## src/rtl/uart_pkg.sv

```systemverilog
// Shared UART types and encodings for the uart_tx / uart_rx pair.
package uart_pkg;

    typedef enum logic [2:0] {
        ST_IDLE,
        ST_START,
        ST_DATA,
        ST_PARITY,
        ST_STOP0,
        ST_STOP1
    } tx_state_t;

    localparam int unsigned DATA_BITS_BASE = 5;

    localparam logic PARITY_NONE = 1'b0;
    localparam logic PARITY_EVEN = 1'b1;

    localparam logic STOP_ONE = 1'b0;
    localparam logic STOP_TWO = 1'b1;

    // Index of the last data bit (N-1) for a data_bits code.
    function automatic logic [2:0] last_bit_idx(input logic [1:0] data_bits);
        return 3'(DATA_BITS_BASE - 1) + {1'b0, data_bits};
    endfunction

    // Left-align the active width so bit[N-1] sits in bit 7.
    function automatic logic [7:0] align_msb(
        input logic [7:0] d,
        input logic [1:0] data_bits
    );
        return d << (2'd3 - data_bits);
    endfunction

endpackage

```

## src/rtl/sync_fifo_fwft_with_clear.sv

```systemverilog
// Synchronous first-word-fall-through FIFO with a synchronous flush.
module sync_fifo_fwft_with_clear #(
    parameter int DATA_WIDTH            = 8,
    parameter int DEPTH                 = 16,
    parameter int EXTRA_OUTPUT_REGISTER = 0
) (
    input  logic                  clk,
    input  logic                  rst_n,
    input  logic                  i_clear,
    input  logic                  i_wr_en,
    input  logic [DATA_WIDTH-1:0] i_wr_data,
    input  logic                  i_rd_en,
    output logic [DATA_WIDTH-1:0] o_rd_data,
    output logic                  o_full,
    output logic                  o_empty
);

    localparam int AW = $clog2(DEPTH);

    logic [DATA_WIDTH-1:0] r_mem [DEPTH];
    logic [AW:0]           r_wr_ptr;
    logic [AW:0]           r_rd_ptr;
    logic [AW:0]           w_rd_nxt;
    logic                  w_full;
    logic                  w_empty;
    logic                  w_push;
    logic                  w_pop;

    assign w_empty = (r_wr_ptr == r_rd_ptr);
    assign w_full  = (r_wr_ptr[AW] != r_rd_ptr[AW]) &&
                     (r_wr_ptr[AW-1:0] == r_rd_ptr[AW-1:0]);

    // A push into a full FIFO is accepted when the head leaves this cycle.
    assign w_push = i_wr_en && (!w_full || i_rd_en) && !i_clear;
    assign w_pop  = i_rd_en && !w_empty && !i_clear;

    assign w_rd_nxt = r_rd_ptr + {{AW{1'b0}}, w_pop};

    always_ff @(posedge clk) begin
        if (w_push) begin
            r_mem[r_wr_ptr[AW-1:0]] <= i_wr_data;
        end
    end

    always_ff @(posedge clk) begin
        if (!rst_n || i_clear) begin
            r_wr_ptr <= '0;
            r_rd_ptr <= '0;
        end else begin
            if (w_push) begin
                r_wr_ptr <= r_wr_ptr + 1'b1;
            end
            r_rd_ptr <= w_rd_nxt;
        end
    end

    generate
        if (EXTRA_OUTPUT_REGISTER == 0) begin : g_comb_out
            assign o_rd_data = r_mem[r_rd_ptr[AW-1:0]];
        end else begin : g_reg_out
            logic [DATA_WIDTH-1:0] r_head;
            logic [DATA_WIDTH-1:0] w_head_nxt;

            // Prefetch the next head, bypassing a write into that slot.
            assign w_head_nxt =
                (w_push && (r_wr_ptr[AW-1:0] == w_rd_nxt[AW-1:0])) ?
                i_wr_data : r_mem[w_rd_nxt[AW-1:0]];

            always_ff @(posedge clk) begin
                if (!rst_n) begin
                    r_head <= '0;
                end else begin
                    r_head <= w_head_nxt;
                end
            end

            assign o_rd_data = r_head;
        end
    endgenerate

    assign o_full  = w_full;
    assign o_empty = w_empty;

endmodule

```

## src/rtl/uart_tx.sv

```systemverilog
// UART transmitter: TX FIFO plus frame serialiser driven by baud strobes.
// Optional UART_TX_CTS_EN gates frame start on synchronised i_cts_n.
module uart_tx
    import uart_pkg::*;
#(
    parameter int FIFO_DEPTH = 16
) (
    input  logic       clk,
    input  logic       rst_n,
    input  logic       i_parity,
    input  logic [1:0] i_data_bits,
    input  logic       i_stop_bits,
    input  logic       i_fifo_clear,
    input  logic       i_fifo_wr_en,
    input  logic [7:0] i_fifo_wr_data,
    output logic       o_fifo_full,
    output logic       o_fifo_empty,
    input  logic       i_tx_strb,
    output logic       o_tx_strb_en,
    input  logic       i_cts_n,
    output logic       o_uart_tx,
    output logic       o_busy,
    output logic       o_overflow_error
);

    logic       w_fifo_rd_en;
    logic [7:0] w_fifo_rd_data;
    logic       w_fifo_full;
    logic       w_fifo_empty;
    logic       w_cts_ok;

    tx_state_t  r_state;
    logic [7:0] r_shift;
    logic [2:0] r_bit_cnt;
    logic [2:0] r_last_bit;
    logic       r_par;
    logic       r_par_en;
    logic       r_stop2;
    logic       r_tx;
    logic       r_strb_en;
    logic       r_busy;
    logic       r_ovf;

    sync_fifo_fwft_with_clear #(
        .DATA_WIDTH            (8),
        .DEPTH                 (FIFO_DEPTH),
        .EXTRA_OUTPUT_REGISTER (0)
    ) u_fifo (
        .clk       (clk),
        .rst_n     (rst_n),
        .i_clear   (i_fifo_clear),
        .i_wr_en   (i_fifo_wr_en),
        .i_wr_data (i_fifo_wr_data),
        .i_rd_en   (w_fifo_rd_en),
        .o_rd_data (w_fifo_rd_data),
        .o_full    (w_fifo_full),
        .o_empty   (w_fifo_empty)
    );

`ifdef UART_TX_CTS_EN
    (* ASYNC_REG = "TRUE" *) logic r_cts_meta;
    (* ASYNC_REG = "TRUE" *) logic r_cts_sync;

    always_ff @(posedge clk) begin
        if (!rst_n) begin
            r_cts_meta <= 1'b1;
            r_cts_sync <= 1'b1;
        end else begin
            r_cts_meta <= i_cts_n;
            r_cts_sync <= r_cts_meta;
        end
    end

    assign w_cts_ok = ~r_cts_sync;
`else
    logic w_unused_cts;
    assign w_unused_cts = i_cts_n;
    assign w_cts_ok     = 1'b1;
`endif

    assign w_fifo_rd_en = (r_state == ST_IDLE) && !w_fifo_empty && w_cts_ok;

    always_ff @(posedge clk) begin
        if (!rst_n) begin
            r_state    <= ST_IDLE;
            r_shift    <= '0;
            r_bit_cnt  <= '0;
            r_last_bit <= '0;
            r_par      <= 1'b0;
            r_par_en   <= PARITY_NONE;
            r_stop2    <= STOP_ONE;
            r_tx       <= 1'b1;
            r_strb_en  <= 1'b0;
            r_busy     <= 1'b0;
        end else begin
            unique case (r_state)
                ST_IDLE: begin
                    if (w_fifo_rd_en) begin
                        r_shift    <= align_msb(w_fifo_rd_data, i_data_bits);
                        r_last_bit <= last_bit_idx(i_data_bits);
                        r_par_en   <= i_parity;
                        r_stop2    <= i_stop_bits;
                        r_bit_cnt  <= '0;
                        r_par      <= 1'b0;
                        r_tx       <= 1'b0;
                        r_strb_en  <= 1'b1;
                        r_busy     <= 1'b1;
                        r_state    <= ST_START;
                    end
                end
                ST_START: begin
                    if (i_tx_strb) begin
                        r_tx    <= r_shift[7];
                        r_par   <= r_par ^ r_shift[7];
                        r_shift <= {r_shift[6:0], 1'b0};
                        r_state <= ST_DATA;
                    end
                end
                ST_DATA: begin
                    if (i_tx_strb) begin
                        if (r_bit_cnt == r_last_bit) begin
                            if (r_par_en == PARITY_EVEN) begin
                                r_tx    <= r_par;
                                r_state <= ST_PARITY;
                            end else begin
                                r_tx    <= 1'b1;
                                r_state <= ST_STOP0;
                            end
                        end else begin
                            r_tx      <= r_shift[7];
                            r_par     <= r_par ^ r_shift[7];
                            r_shift   <= {r_shift[6:0], 1'b0};
                            r_bit_cnt <= r_bit_cnt + 3'd1;
                        end
                    end
                end
                ST_PARITY: begin
                    if (i_tx_strb) begin
                        r_tx    <= 1'b1;
                        r_state <= ST_STOP0;
                    end
                end
                ST_STOP0: begin
                    if (i_tx_strb) begin
                        if (r_stop2 == STOP_TWO) begin
                            r_state <= ST_STOP1;
                        end else begin
                            r_tx      <= 1'b1;
                            r_strb_en <= 1'b0;
                            r_busy    <= 1'b0;
                            r_state   <= ST_IDLE;
                        end
                    end
                end
                ST_STOP1: begin
                    if (i_tx_strb) begin
                        r_tx      <= 1'b1;
                        r_strb_en <= 1'b0;
                        r_busy    <= 1'b0;
                        r_state   <= ST_IDLE;
                    end
                end
                default: begin
                    r_tx      <= 1'b1;
                    r_strb_en <= 1'b0;
                    r_busy    <= 1'b0;
                    r_state   <= ST_IDLE;
                end
            endcase
        end
    end

    // A write into a full FIFO is dropped unless the head pops that cycle.
    always_ff @(posedge clk) begin
        if (!rst_n) begin
            r_ovf <= 1'b0;
        end else begin
            r_ovf <= i_fifo_wr_en && w_fifo_full && !w_fifo_rd_en;
        end
    end

    assign o_uart_tx        = r_tx;
    assign o_tx_strb_en     = r_strb_en;
    assign o_busy           = r_busy;
    assign o_overflow_error = r_ovf;
    assign o_fifo_full      = w_fifo_full;
    assign o_fifo_empty     = w_fifo_empty;

endmodule

```

## config.mk

```make
export PLATFORM = asap7
export DESIGN_NAME = uart_tx
export DESIGN_NICKNAME = d
export VERILOG_FILES = /design/src/rtl/uart_pkg.sv /design/src/rtl/sync_fifo_fwft_with_clear.sv /design/src/rtl/uart_tx.sv
export SDC_FILE = /design/constraint.sdc
export NUM_CORES = 1
export LEC_CHECK = 0
export ABC_AREA = 0
export BUFFER_PORTS_ARGS = -buffer_cell BUFx2_ASAP7_75t_R
export CORE_MARGIN = 0.75
export CORE_UTILIZATION = 47
export CORNER = TC
export CTS_BUF_LIST = BUFx2_ASAP7_75t_R BUFx4_ASAP7_75t_R BUFx8_ASAP7_75t_R
export CTS_CLUSTER_SIZE = 10
export DETAILED_ROUTE_END_ITERATION = 6
export PLACE_DENSITY = 0.68
export SYNTH_ARGS = -nofsm -noshare
export SYNTH_HDL_FRONTEND = slang
export SYNTH_SLANG_ARGS = --single-unit
```

## constraint.sdc

```tcl
# times in ps, capacitances in fF
create_clock -name clk -period 356 [get_ports clk]
set_input_delay 17.8 -clock clk [delete_from_list [all_inputs] [get_ports clk]]
set_output_delay 17.8 -clock clk [all_outputs]
set_load 5 [all_outputs]
```

==> flow_summary.toml, run 1 <==
[synthesis]
synthAdderAreaFrac = 0
synth_flop_cell = "DFFHQNx1"
synth-compound-area-share = 0.258
yosys.area.top_type_share = 0.403
synth-simple-area-share = 0.239
yosysUniqueCellTypes = 39
synth_comb_area_leader = "compound AO/OA/AOI/OAI gates"
synth_nets = 944
synthesis.instances = 926
ys_top_cells_by_area = "DFFHQNx1 (40%), AO21x1 (11%), NOR2x1 (8.1%)"
yosysTopAreaCell = "DFFHQNx1"
yosysSeqAreaShare = 0.403
yosys_warnings = 1
syn_area_per_cell_um2 = 0.126
syn_area_um2 = 117
synth_xor_area_frac = 0.0235
synthTopCellsByCount = "DFFHQNx1 (161), AO21x1 (142), NOR2x1 (108)"
ys_async_sr_fraction = 0
ys_seq_elements = 161
yosysMostFrequentCell = "DFFHQNx1"

[global_routing]
grt_max_degree = 72
overflow = 0
track_usage = 0.0952
grt_pass1_wl_mm = 3.65
grt_pass1_vias = 7162

[layout]
regArea_um2 = 47.0
finalInstanceArea_um2 = 129
area_growth_pct = 10.3
multiInputGateArea_um2 = 60.8
finish.utilization = 0.522
antenna_cells = 0
nNetsFinal = 987
drive_gt1_frac = 0.312
nFillCells = 1243

[sta]
clock_skew_ps = 7.08
drv_slew = 0
rsz0062_at_grt = "true"
finalWorstSetupSlack_ps = -40.7
clock.fmax_ghz = 2.52
hold_violations = 0
setup_viol = 6
timing.slew.headroom = 0.520
final.min_clock_period_ps = 397
tightest_slew_ps = 154
min_period_over_period = 1.11

[worst_hold_path]
hold_class = "input pin to flip-flop"
hold_start = "i_tx_strb"
hold_depth = 4

[outcome]
failed_checks = "negative setup slack"
outcome = "finished with violations"

[cts]
insertion_delay_ps = 82
ctsLongestPathBuffers = 2
cts_buffers = 17
clkSinkCount = 161
cts_setup_buffers = 0
path_clk_slew_ps = 20
ctsRootBufferMaster = "BUFx4"
ctsHtreeMaxLevel = 4
cts_tree = "done"

[setup_path]
path_buf_inv = 1
crit_type = "flip-flop to flip-flop"
start_kind = "flip-flop"
path_common_cell = "OA211x2"
worstReg2RegStart = "u_fifo.r_rd_ptr[0]"
cp_max_fo = 71
cp-end-kind = "flip-flop"
cp_cell_sequence = "BUFx12f > OA211x2 > OA33x2 > AND2x2 > OA211x2 > OA211x2 > AO32x1"
r2r_cells = 7
crit_cells = 7
cp_top_family = "compound AO/OA/AOI/OAI gates"
cp.arrival_ps = 471
crit_path_start = "u_fifo.r_rd_ptr[0]"
max_stage_delay_ps = 80
slowest_stage = "OA211x2"
worstPathRequired_ps = 430

[power]
finalPower_mw = 1.35
power_leakage_nw = 126
powerDensity_nw_per_um2 = 10500
ir_drop_mv = 5.66

[drt]
avgViaCountPerCell = 7.23
drc = 0
initialDrtViolationCount = 175
drtPass1Iterations = 6
vias = 7932
drt-total-wl_mm = 2.31
post_drt_wl_per_cell_um = 2.11
ant_nets = 0

[place]
gp_congestion = 0.581
postPlaceCellArea_um2 = 121
place_hpwl_mm = 1.57
io_buffers = 22

[die]
rows = 58
die_y_um = 17.3
dieWidth_um = 17.3
coreArea_um2 = 246
die-area_um2 = 298
start_util = 0.474
ios = 24

[run]
max_cap_viol_count = 0
-- metrics by stage --
stage          TNS, ps  cells  setup WS, ps  hold slack [ps]
2_1_floorplan        0    926          2.01             19.7
3_3_place_gp         0   1036          7.80             41.8
3_5_place_dp         0   1036          8.67             41.2
4_1_cts              0   1094          3.33            0.251
5_1_grt         -0.829   1097        -0.829           0.0632
6_report          -120   1097         -40.7             1.94
-- cells by family after synthesis --
group | Yosys count
AND/OR/NAND/NOR | 313
AO/OA/AOI/OAI | 286
flip-flops | 161
buffers and inverters | 149
XOR/XNOR | 17
-- path summary, 6_finish.rpt --
kind / slack [ps] / end
setup / recovery: -41 / r_shift[3]
hold / removal: 2 / r_state[1]
setup reg to reg: -41 / r_shift[3]
hold reg to reg: 52 / u_fifo.r_mem[2][6]
-- per-layer routing --
layer | track usage | up-vias | wire length [µm]
M4 | 0.0202 | 23 | 181
M2 | 0.240 | 4357 | 1020
M1 | - | 3216 | -
M6 | 0 | 0 | 0
M5 | 0.0159 | 0 | 24
M3 | 0.187 | 336 | 1080
M7 | 0 | - | 0
-- worst reg2reg max path: stages, from the launching register on --
cell and delay [ps]:
DFFHQNx2 72, BUFx12f 31, OA211x2 125, OA33x2 41, AND2x2 25, OA211x2 31, OA211x2 37, AO32x1 30
-- where the power goes --
group,switching (mW),total [mW],internal (mW),leakage [nW]
Sequential,0.0236,0.620,0.596,35.0
Combinational,0.160,0.315,0.155,84.9
Clock,0.232,0.414,0.182,5.82
-- cell usage in the layout, fill, tap and decap left out, drive strengths merged, types with 3 or more instances in the layout --
cell type,instances
OR5,3
AND2,45
OA211,56
AOI21,9
INV,86
AO33,3
XNOR2,5
AO221,6
DFFHQN,161
CKINVDC,6
NAND2,88
OR3,14
OR2,13
AO32,8
XOR2,12
OA21,26
BUF,112
AND4,6
NOR2,108
OA222,6
OA33,4
AND3,33
AO21,142
OAI21,16
-- cell type report --
cell class,instances,area share
multi-input combinational,616,0.473
sequential,161,0.365
timing repair buffer,95,0.0649
inverter,78,0.0269
tap,116,0.0263
clock buffer,17,0.0226
clock inverter,14,0.0213
-- registers in the layout, summed over array words and instances, names as in the netlist, 3 cells and up --
signal / count
r_bit_cnt: 3
r_last_bit: 3
r_shift: 8
r_state: 3
u_fifo.r_mem: 128
u_fifo.r_rd_ptr: 5
u_fifo.r_wr_ptr: 5
-- repair_timing --
action / in CTS / in global routing
gates resized for setup: 0 / 2
hold buffers: 27 / 3
hold endpoints to repair: 137 / 3
setup endpoints to repair: 0 / 3
Note: power is estimated with default switching activity, not from simulation.
==> run 2, diff against run 1 <==
GPL_TIMING_DRIVEN = 0   (was not set)
RECOVER_POWER = 25   (was not set)
clock period = 320 ps   (was 356 ps; I/O delays follow)
==> flow_summary.toml, run 2 (synthesized netlist as in run 1, its figures left out) <==
[cts]
path_clk_slew_ps = 21
ctsRootBufferMaster = "BUFx4"
clkSinkCount = 161
ctsHtreeMaxLevel = 4
cts_buffers = 17
ctsLongestPathBuffers = 2
insertion_delay_ps = 82
cts_tree = "done"

[setup_path]
worstReg2RegStart = "u_fifo.r_rd_ptr[0]"
r2r_cells = 10
crit_cells = 10
path_common_cell = "BUFx6f"
worstPathRequired_ps = 388
max_stage_delay_ps = 55
timing.rr.end = "u_fifo.r_mem[2][5]"
start_kind = "flip-flop"
path_buf_inv = 4
cp_top_family = "buffers and inverters"
cp_max_fo = 8
rrSetupSlack_ps = -23
cp-end-kind = "flip-flop"
slowest_stage = "DFFHQNx1"
cp.arrival_ps = 411
cp_cell_sequence = "BUFx6f > XOR2x2 > OR5x1 > OA211x2 > BUFx6f > AND3x1 > BUFx6f > BUFx12f > NOR2x2 > AO21x1"
crit_type = "flip-flop to flip-flop"

[global_routing]
grt_pass1_wl_mm = 4.38
track_usage = 0.120
grt_max_degree = 17
grt_pass1_vias = 7769
overflow = 0

[drt]
drc = 0
post_drt_wl_per_cell_um = 2.45
drt-total-wl_mm = 2.99
avgViaCountPerCell = 7.53
drtPass1Iterations = 4
initialDrtViolationCount = 272
vias = 9179
ant_nets = 0

[power]
p_int_mw = 1.07
sw_frac_of_total = 0.313
power_leakage_nw = 174
finalPower_mw = 1.56
ir_drop_mv = 5.70
powerDensity_nw_per_um2 = 10400
power_frac_clock = 0.298
pwr-share-seq = 0.444
switchingPower_mw = 0.487
power.share.combinational = 0.258

[sta]
clock_skew_ps = 6.88
final.min_clock_period_ps = 343
setup_viol = 129
rsz0062_at_grt = "true"
min_period_over_period = 1.07
drv_slew = 0
finalWorstSetupSlack_ps = -23.3
hold_violations = 0
clock.fmax_ghz = 2.91
tightest_slew_ps = 68.1
holdWs_ps = 1.44
timing.slew.headroom = 0.787

[worst_hold_path]
hold_depth = 5
hold_start = "i_fifo_wr_en"
min_to = "o_overflow_error"
hold_class = "input pin to flip-flop"

[layout]
largest_reg_flops = 128
antenna_cells = 0
finish.utilization = 0.606
drive_gt1_frac = 0.460
final_cell_mix = "DFFHQNx1 (161), AO21x1 (141), BUFx2 (87)"
nFillCells = 1265
final_common_cell = "DFFHQNx1"
area_growth_pct = 27.9
nNetsFinal = 1108

[die]
die-area_um2 = 298
dieWidth_um = 17.3
start_util = 0.474
rows = 58
ios = 24
coreArea_um2 = 246
die_y_um = 17.3

[run]
max_cap_viol_count = 0

[place]
gp_congestion = 0.613
io_buffers = 22
place_hpwl_mm = 1.96

[outcome]
failed_checks = "negative setup slack"
outcome = "finished with violations"
run 2: cell types whose count changed in the layout (fill, tap and decap cells not counted), sizes merged:
cell	delta
BUF	+119
INV	+4
CKINVDC	-3
AND3	+1
NAND2	+1
run 2: cell type report:
cell class                      count  area (µm²)  area share
Multi-Input combinational cell    618        65.7       0.440
Sequential cell                   161        46.9       0.315
Timing Repair Buffer              147        15.7       0.105
Buffer                             67        8.84      0.0593
Inverter                           78        3.50      0.0235
Tap cell                          116        3.38      0.0227
Clock buffer                       17        2.90      0.0195
Clock inverter                     15        2.19      0.0147
run 2: timing repair:
item	CTS	global route
setup buffers	47	20
setup endpoints to repair	143	147
cloned	16	1
pin swaps	17	9
gates resized for setup	72	79
hold endpoints to repair	66	1
hold buffers	42	1
run 2: through the flow:
step,cells,area [µm²],worst slack (ps),setup TNS (ps)
floorplan,926,121,-29.7,-527
global placement,1064,126,-51.6,-2758
detailed placement,1064,126,-53.7,-2734
CTS,1198,143,-24.6,-1413
global route,1219,149,-28.6,-2405
finish,1219,149,-23.3,-1845
run 2: per-layer routing:
| metal | track usage | up-vias | wire [µm] | part of all wire |
|---|---|---|---|---|
| M4 | 0.0274 | 55 | 272 | 0.091 |
| M7 | 0 | - | 0 | 0 |
| M3 | 0.242 | 540 | 1470 | 0.49 |
| M6 | 0 | 0 | 0 | 0 |
| M5 | 0.0237 | 0 | 55 | 0.018 |
| M1 | - | 3461 | - | - |
| M2 | 0.287 | 5123 | 1190 | 0.40 |
run 2: tightest hold or removal path: stages:
cell and delay (ps):
BUFx2 15, BUFx2 19, BUFx2 18, AND3x1 13, BUFx2 17
run 2: power groups by stage:
stage / Clock (mW) / Sequential, mW / Combinational [mW]
after floorplan: 0 / 0.711 / 0.293
after global placement: 0 / 0.714 / 0.344
after detailed placement: 0 / 0.714 / 0.345
after CTS: 0.464 / 0.691 / 0.389
after global routing: 0.484 / 0.692 / 0.415
final: 0.464 / 0.690 / 0.401
run 2: worst max-delay path by stage:
stage / startpoint / end / slack (ps)
6_report: u_fifo.r_rd_ptr[0] / u_fifo.r_mem[2][5] / -23
2_1_floorplan: u_fifo.r_rd_ptr[3] / r_shift[3] / -30
3_5_place_dp: u_fifo.r_wr_ptr[3] / u_fifo.r_wr_ptr[3] / -54
5_1_grt: u_fifo.r_rd_ptr[0] / u_fifo.r_mem[11][7] / -29
4_1_cts: u_fifo.r_rd_ptr[0] / r_shift[5] / -25
3_3_place_gp: u_fifo.r_wr_ptr[3] / u_fifo.r_wr_ptr[3] / -52
==> run 3, diff against run 2 <==
CORE_UTILIZATION = 25   (was 47)
PLACE_DENSITY = not set   (was 0.68)
==> flow_summary.toml, run 3 (synthesized netlist as in run 1, its figures left out) <==
[outcome]
outcome = "finished with violations"
failed_checks = "negative setup slack"

[layout]
area_growth_pct = 29.0
final_cell_mix = "DFFHQNx1 (160), AO21x1 (141), NAND2x1 (75)"
nNetsFinal = 1101
multiInputGateArea_um2 = 65.7
final_cells = 1254
regArea_um2 = 47.0
antenna_cells = 0
nFillCells = 2025
final_common_cell = "DFFHQNx1"
drive_gt1_frac = 0.453
largest_reg_flops = 128

[setup_path]
path_common_cell = "BUFx6f"
cp.arrival_ps = 400
cp_max_fo = 5
worstPathRequired_ps = 374
slowest_stage = "DFFHQNx1"
rrSetupSlack_ps = -25
max_stage_delay_ps = 55
cp_cell_sequence = "BUFx6f > XOR2x2 > OR5x1 > OA211x2 > AND2x4 > AND3x1 > BUFx6f > BUFx12f > NOR2x2 > AO21x1"
start_kind = "flip-flop"
cp-end-kind = "flip-flop"
crit_type = "flip-flop to flip-flop"

[global_routing]
grt_pass1_vias = 7818
overflow = 0
track_usage = 0.0686
grt_pass1_wl_mm = 4.51
grt_max_degree = 17

[drt]
initialDrtViolationCount = 233
drtPass1Iterations = 4
avgViaCountPerCell = 7.20
drt-total-wl_mm = 3.05
vias = 9030
drc = 0
post_drt_wl_per_cell_um = 2.43
ant_nets = 0

[sta]
timing.slew.headroom = 0.789
clock_skew_ps = 5.51
drv_slew = 0
final.min_clock_period_ps = 345
rsz0062_at_grt = "true"
finalWorstSetupSlack_ps = -25.4
clock.fmax_ghz = 2.90
min_period_over_period = 1.08
tightest_slew_ps = 67.6
holdWs_ps = 2.32
setup_viol = 106
setup_tns_ps = -1274
hold_violations = 0

[cts]
insertion_delay_ps = 67
clkSinkCount = 161
ctsLongestPathBuffers = 2
ctsRootBufferMaster = "BUFx8"
ctsHtreeMaxLevel = 4
cts_buffers = 17
path_clk_slew_ps = 19
cts_tree = "done"

[die]
die-area_um2 = 533
die_y_um = 23.1
rows = 79
start_util = 0.254
ios = 24
dieWidth_um = 23.1
coreArea_um2 = 460

[place]
gp_congestion = 0.567
place_hpwl_mm = 2.03
dp_cells = 1106
io_buffers = 22

[run]
max_cap_viol_count = 0

[power]
powerDensity_nw_per_um2 = 10500
power_leakage_nw = 175
ir_drop_mv = 7.69
finalPower_mw = 1.58

[worst_hold_path]
hold_class = "input pin to flip-flop"
run 3: path summary, 6_finish.rpt:
path                                          from             endpoint  depth (start not counted)
worst max register to register  u_fifo.r_rd_ptr[3]  u_fifo.r_mem[11][7]                         10
worst max-delay path            u_fifo.r_rd_ptr[3]  u_fifo.r_mem[11][7]                         10
worst min register to register  u_fifo.r_mem[2][6]   u_fifo.r_mem[2][6]                          1
worst min-delay path             i_fifo_wr_data[7]   u_fifo.r_mem[4][7]                          3
run 3: what timing repair did:
item	CTS	global route
setup buffers	51	24
pin swaps	16	25
endpoints found under the hold margin	51	1
endpoints found under the setup margin	149	146
hold buffers	25	1
gates cloned	15	5
resized for setup	63	80
run 3: layout make-up:
type | instances | area share
Timing Repair Buffer | 140 | 0.0963
Clock inverter | 13 | 0.0151
Clock buffer | 19 | 0.0221
Inverter | 78 | 0.0234
Tap cell | 158 | 0.0306
Buffer | 67 | 0.0631
Sequential cell | 161 | 0.312
Multi-Input combinational cell | 618 | 0.437
run 3: where the power goes:
group / leakage [nW] / switching, mW / internal (mW)
sequential: 34.9 / 0.0283 / 0.663
clock: 6.35 / 0.260 / 0.228
combinational: 134 / 0.195 / 0.204
total: 175 / 0.483 / 1.10
run 3: per-layer routing:
layer | GRT usage | wire length [µm] | vias up
M1 | - | - | 3447
M2 | 0.174 | 1290 | 5025
M3 | 0.133 | 1490 | 525
M4 | 0.0160 | 251 | 33
M5 | 0.0106 | 29 | 0
M6 | 0 | 0 | 0
M7 | 0 | 0 | -
run 3: stage by stage:
stage                     cell area (µm²)  setup WS, ps   util
after global placement                127         -63.0  0.277
after global routing                  150         -32.1  0.327
after CTS                             144         -24.5  0.313
final                                 150         -25.4  0.327
after floorplan                       121         -29.7      -
after detailed placement              127         -61.4  0.277
run 3: worst max-delay path: cells and delay by family (launching register included):
| family | cells | cell delay [ps] |
|---|---|---|
| buffers and inverters | 3 | 65 |
| AO/OA/AOI/OAI | 2 | 63 |
| AND/OR/NAND/NOR | 4 | 115 |
| XOR/XNOR | 1 | 27 |
| flip-flops | 1 | 55 |
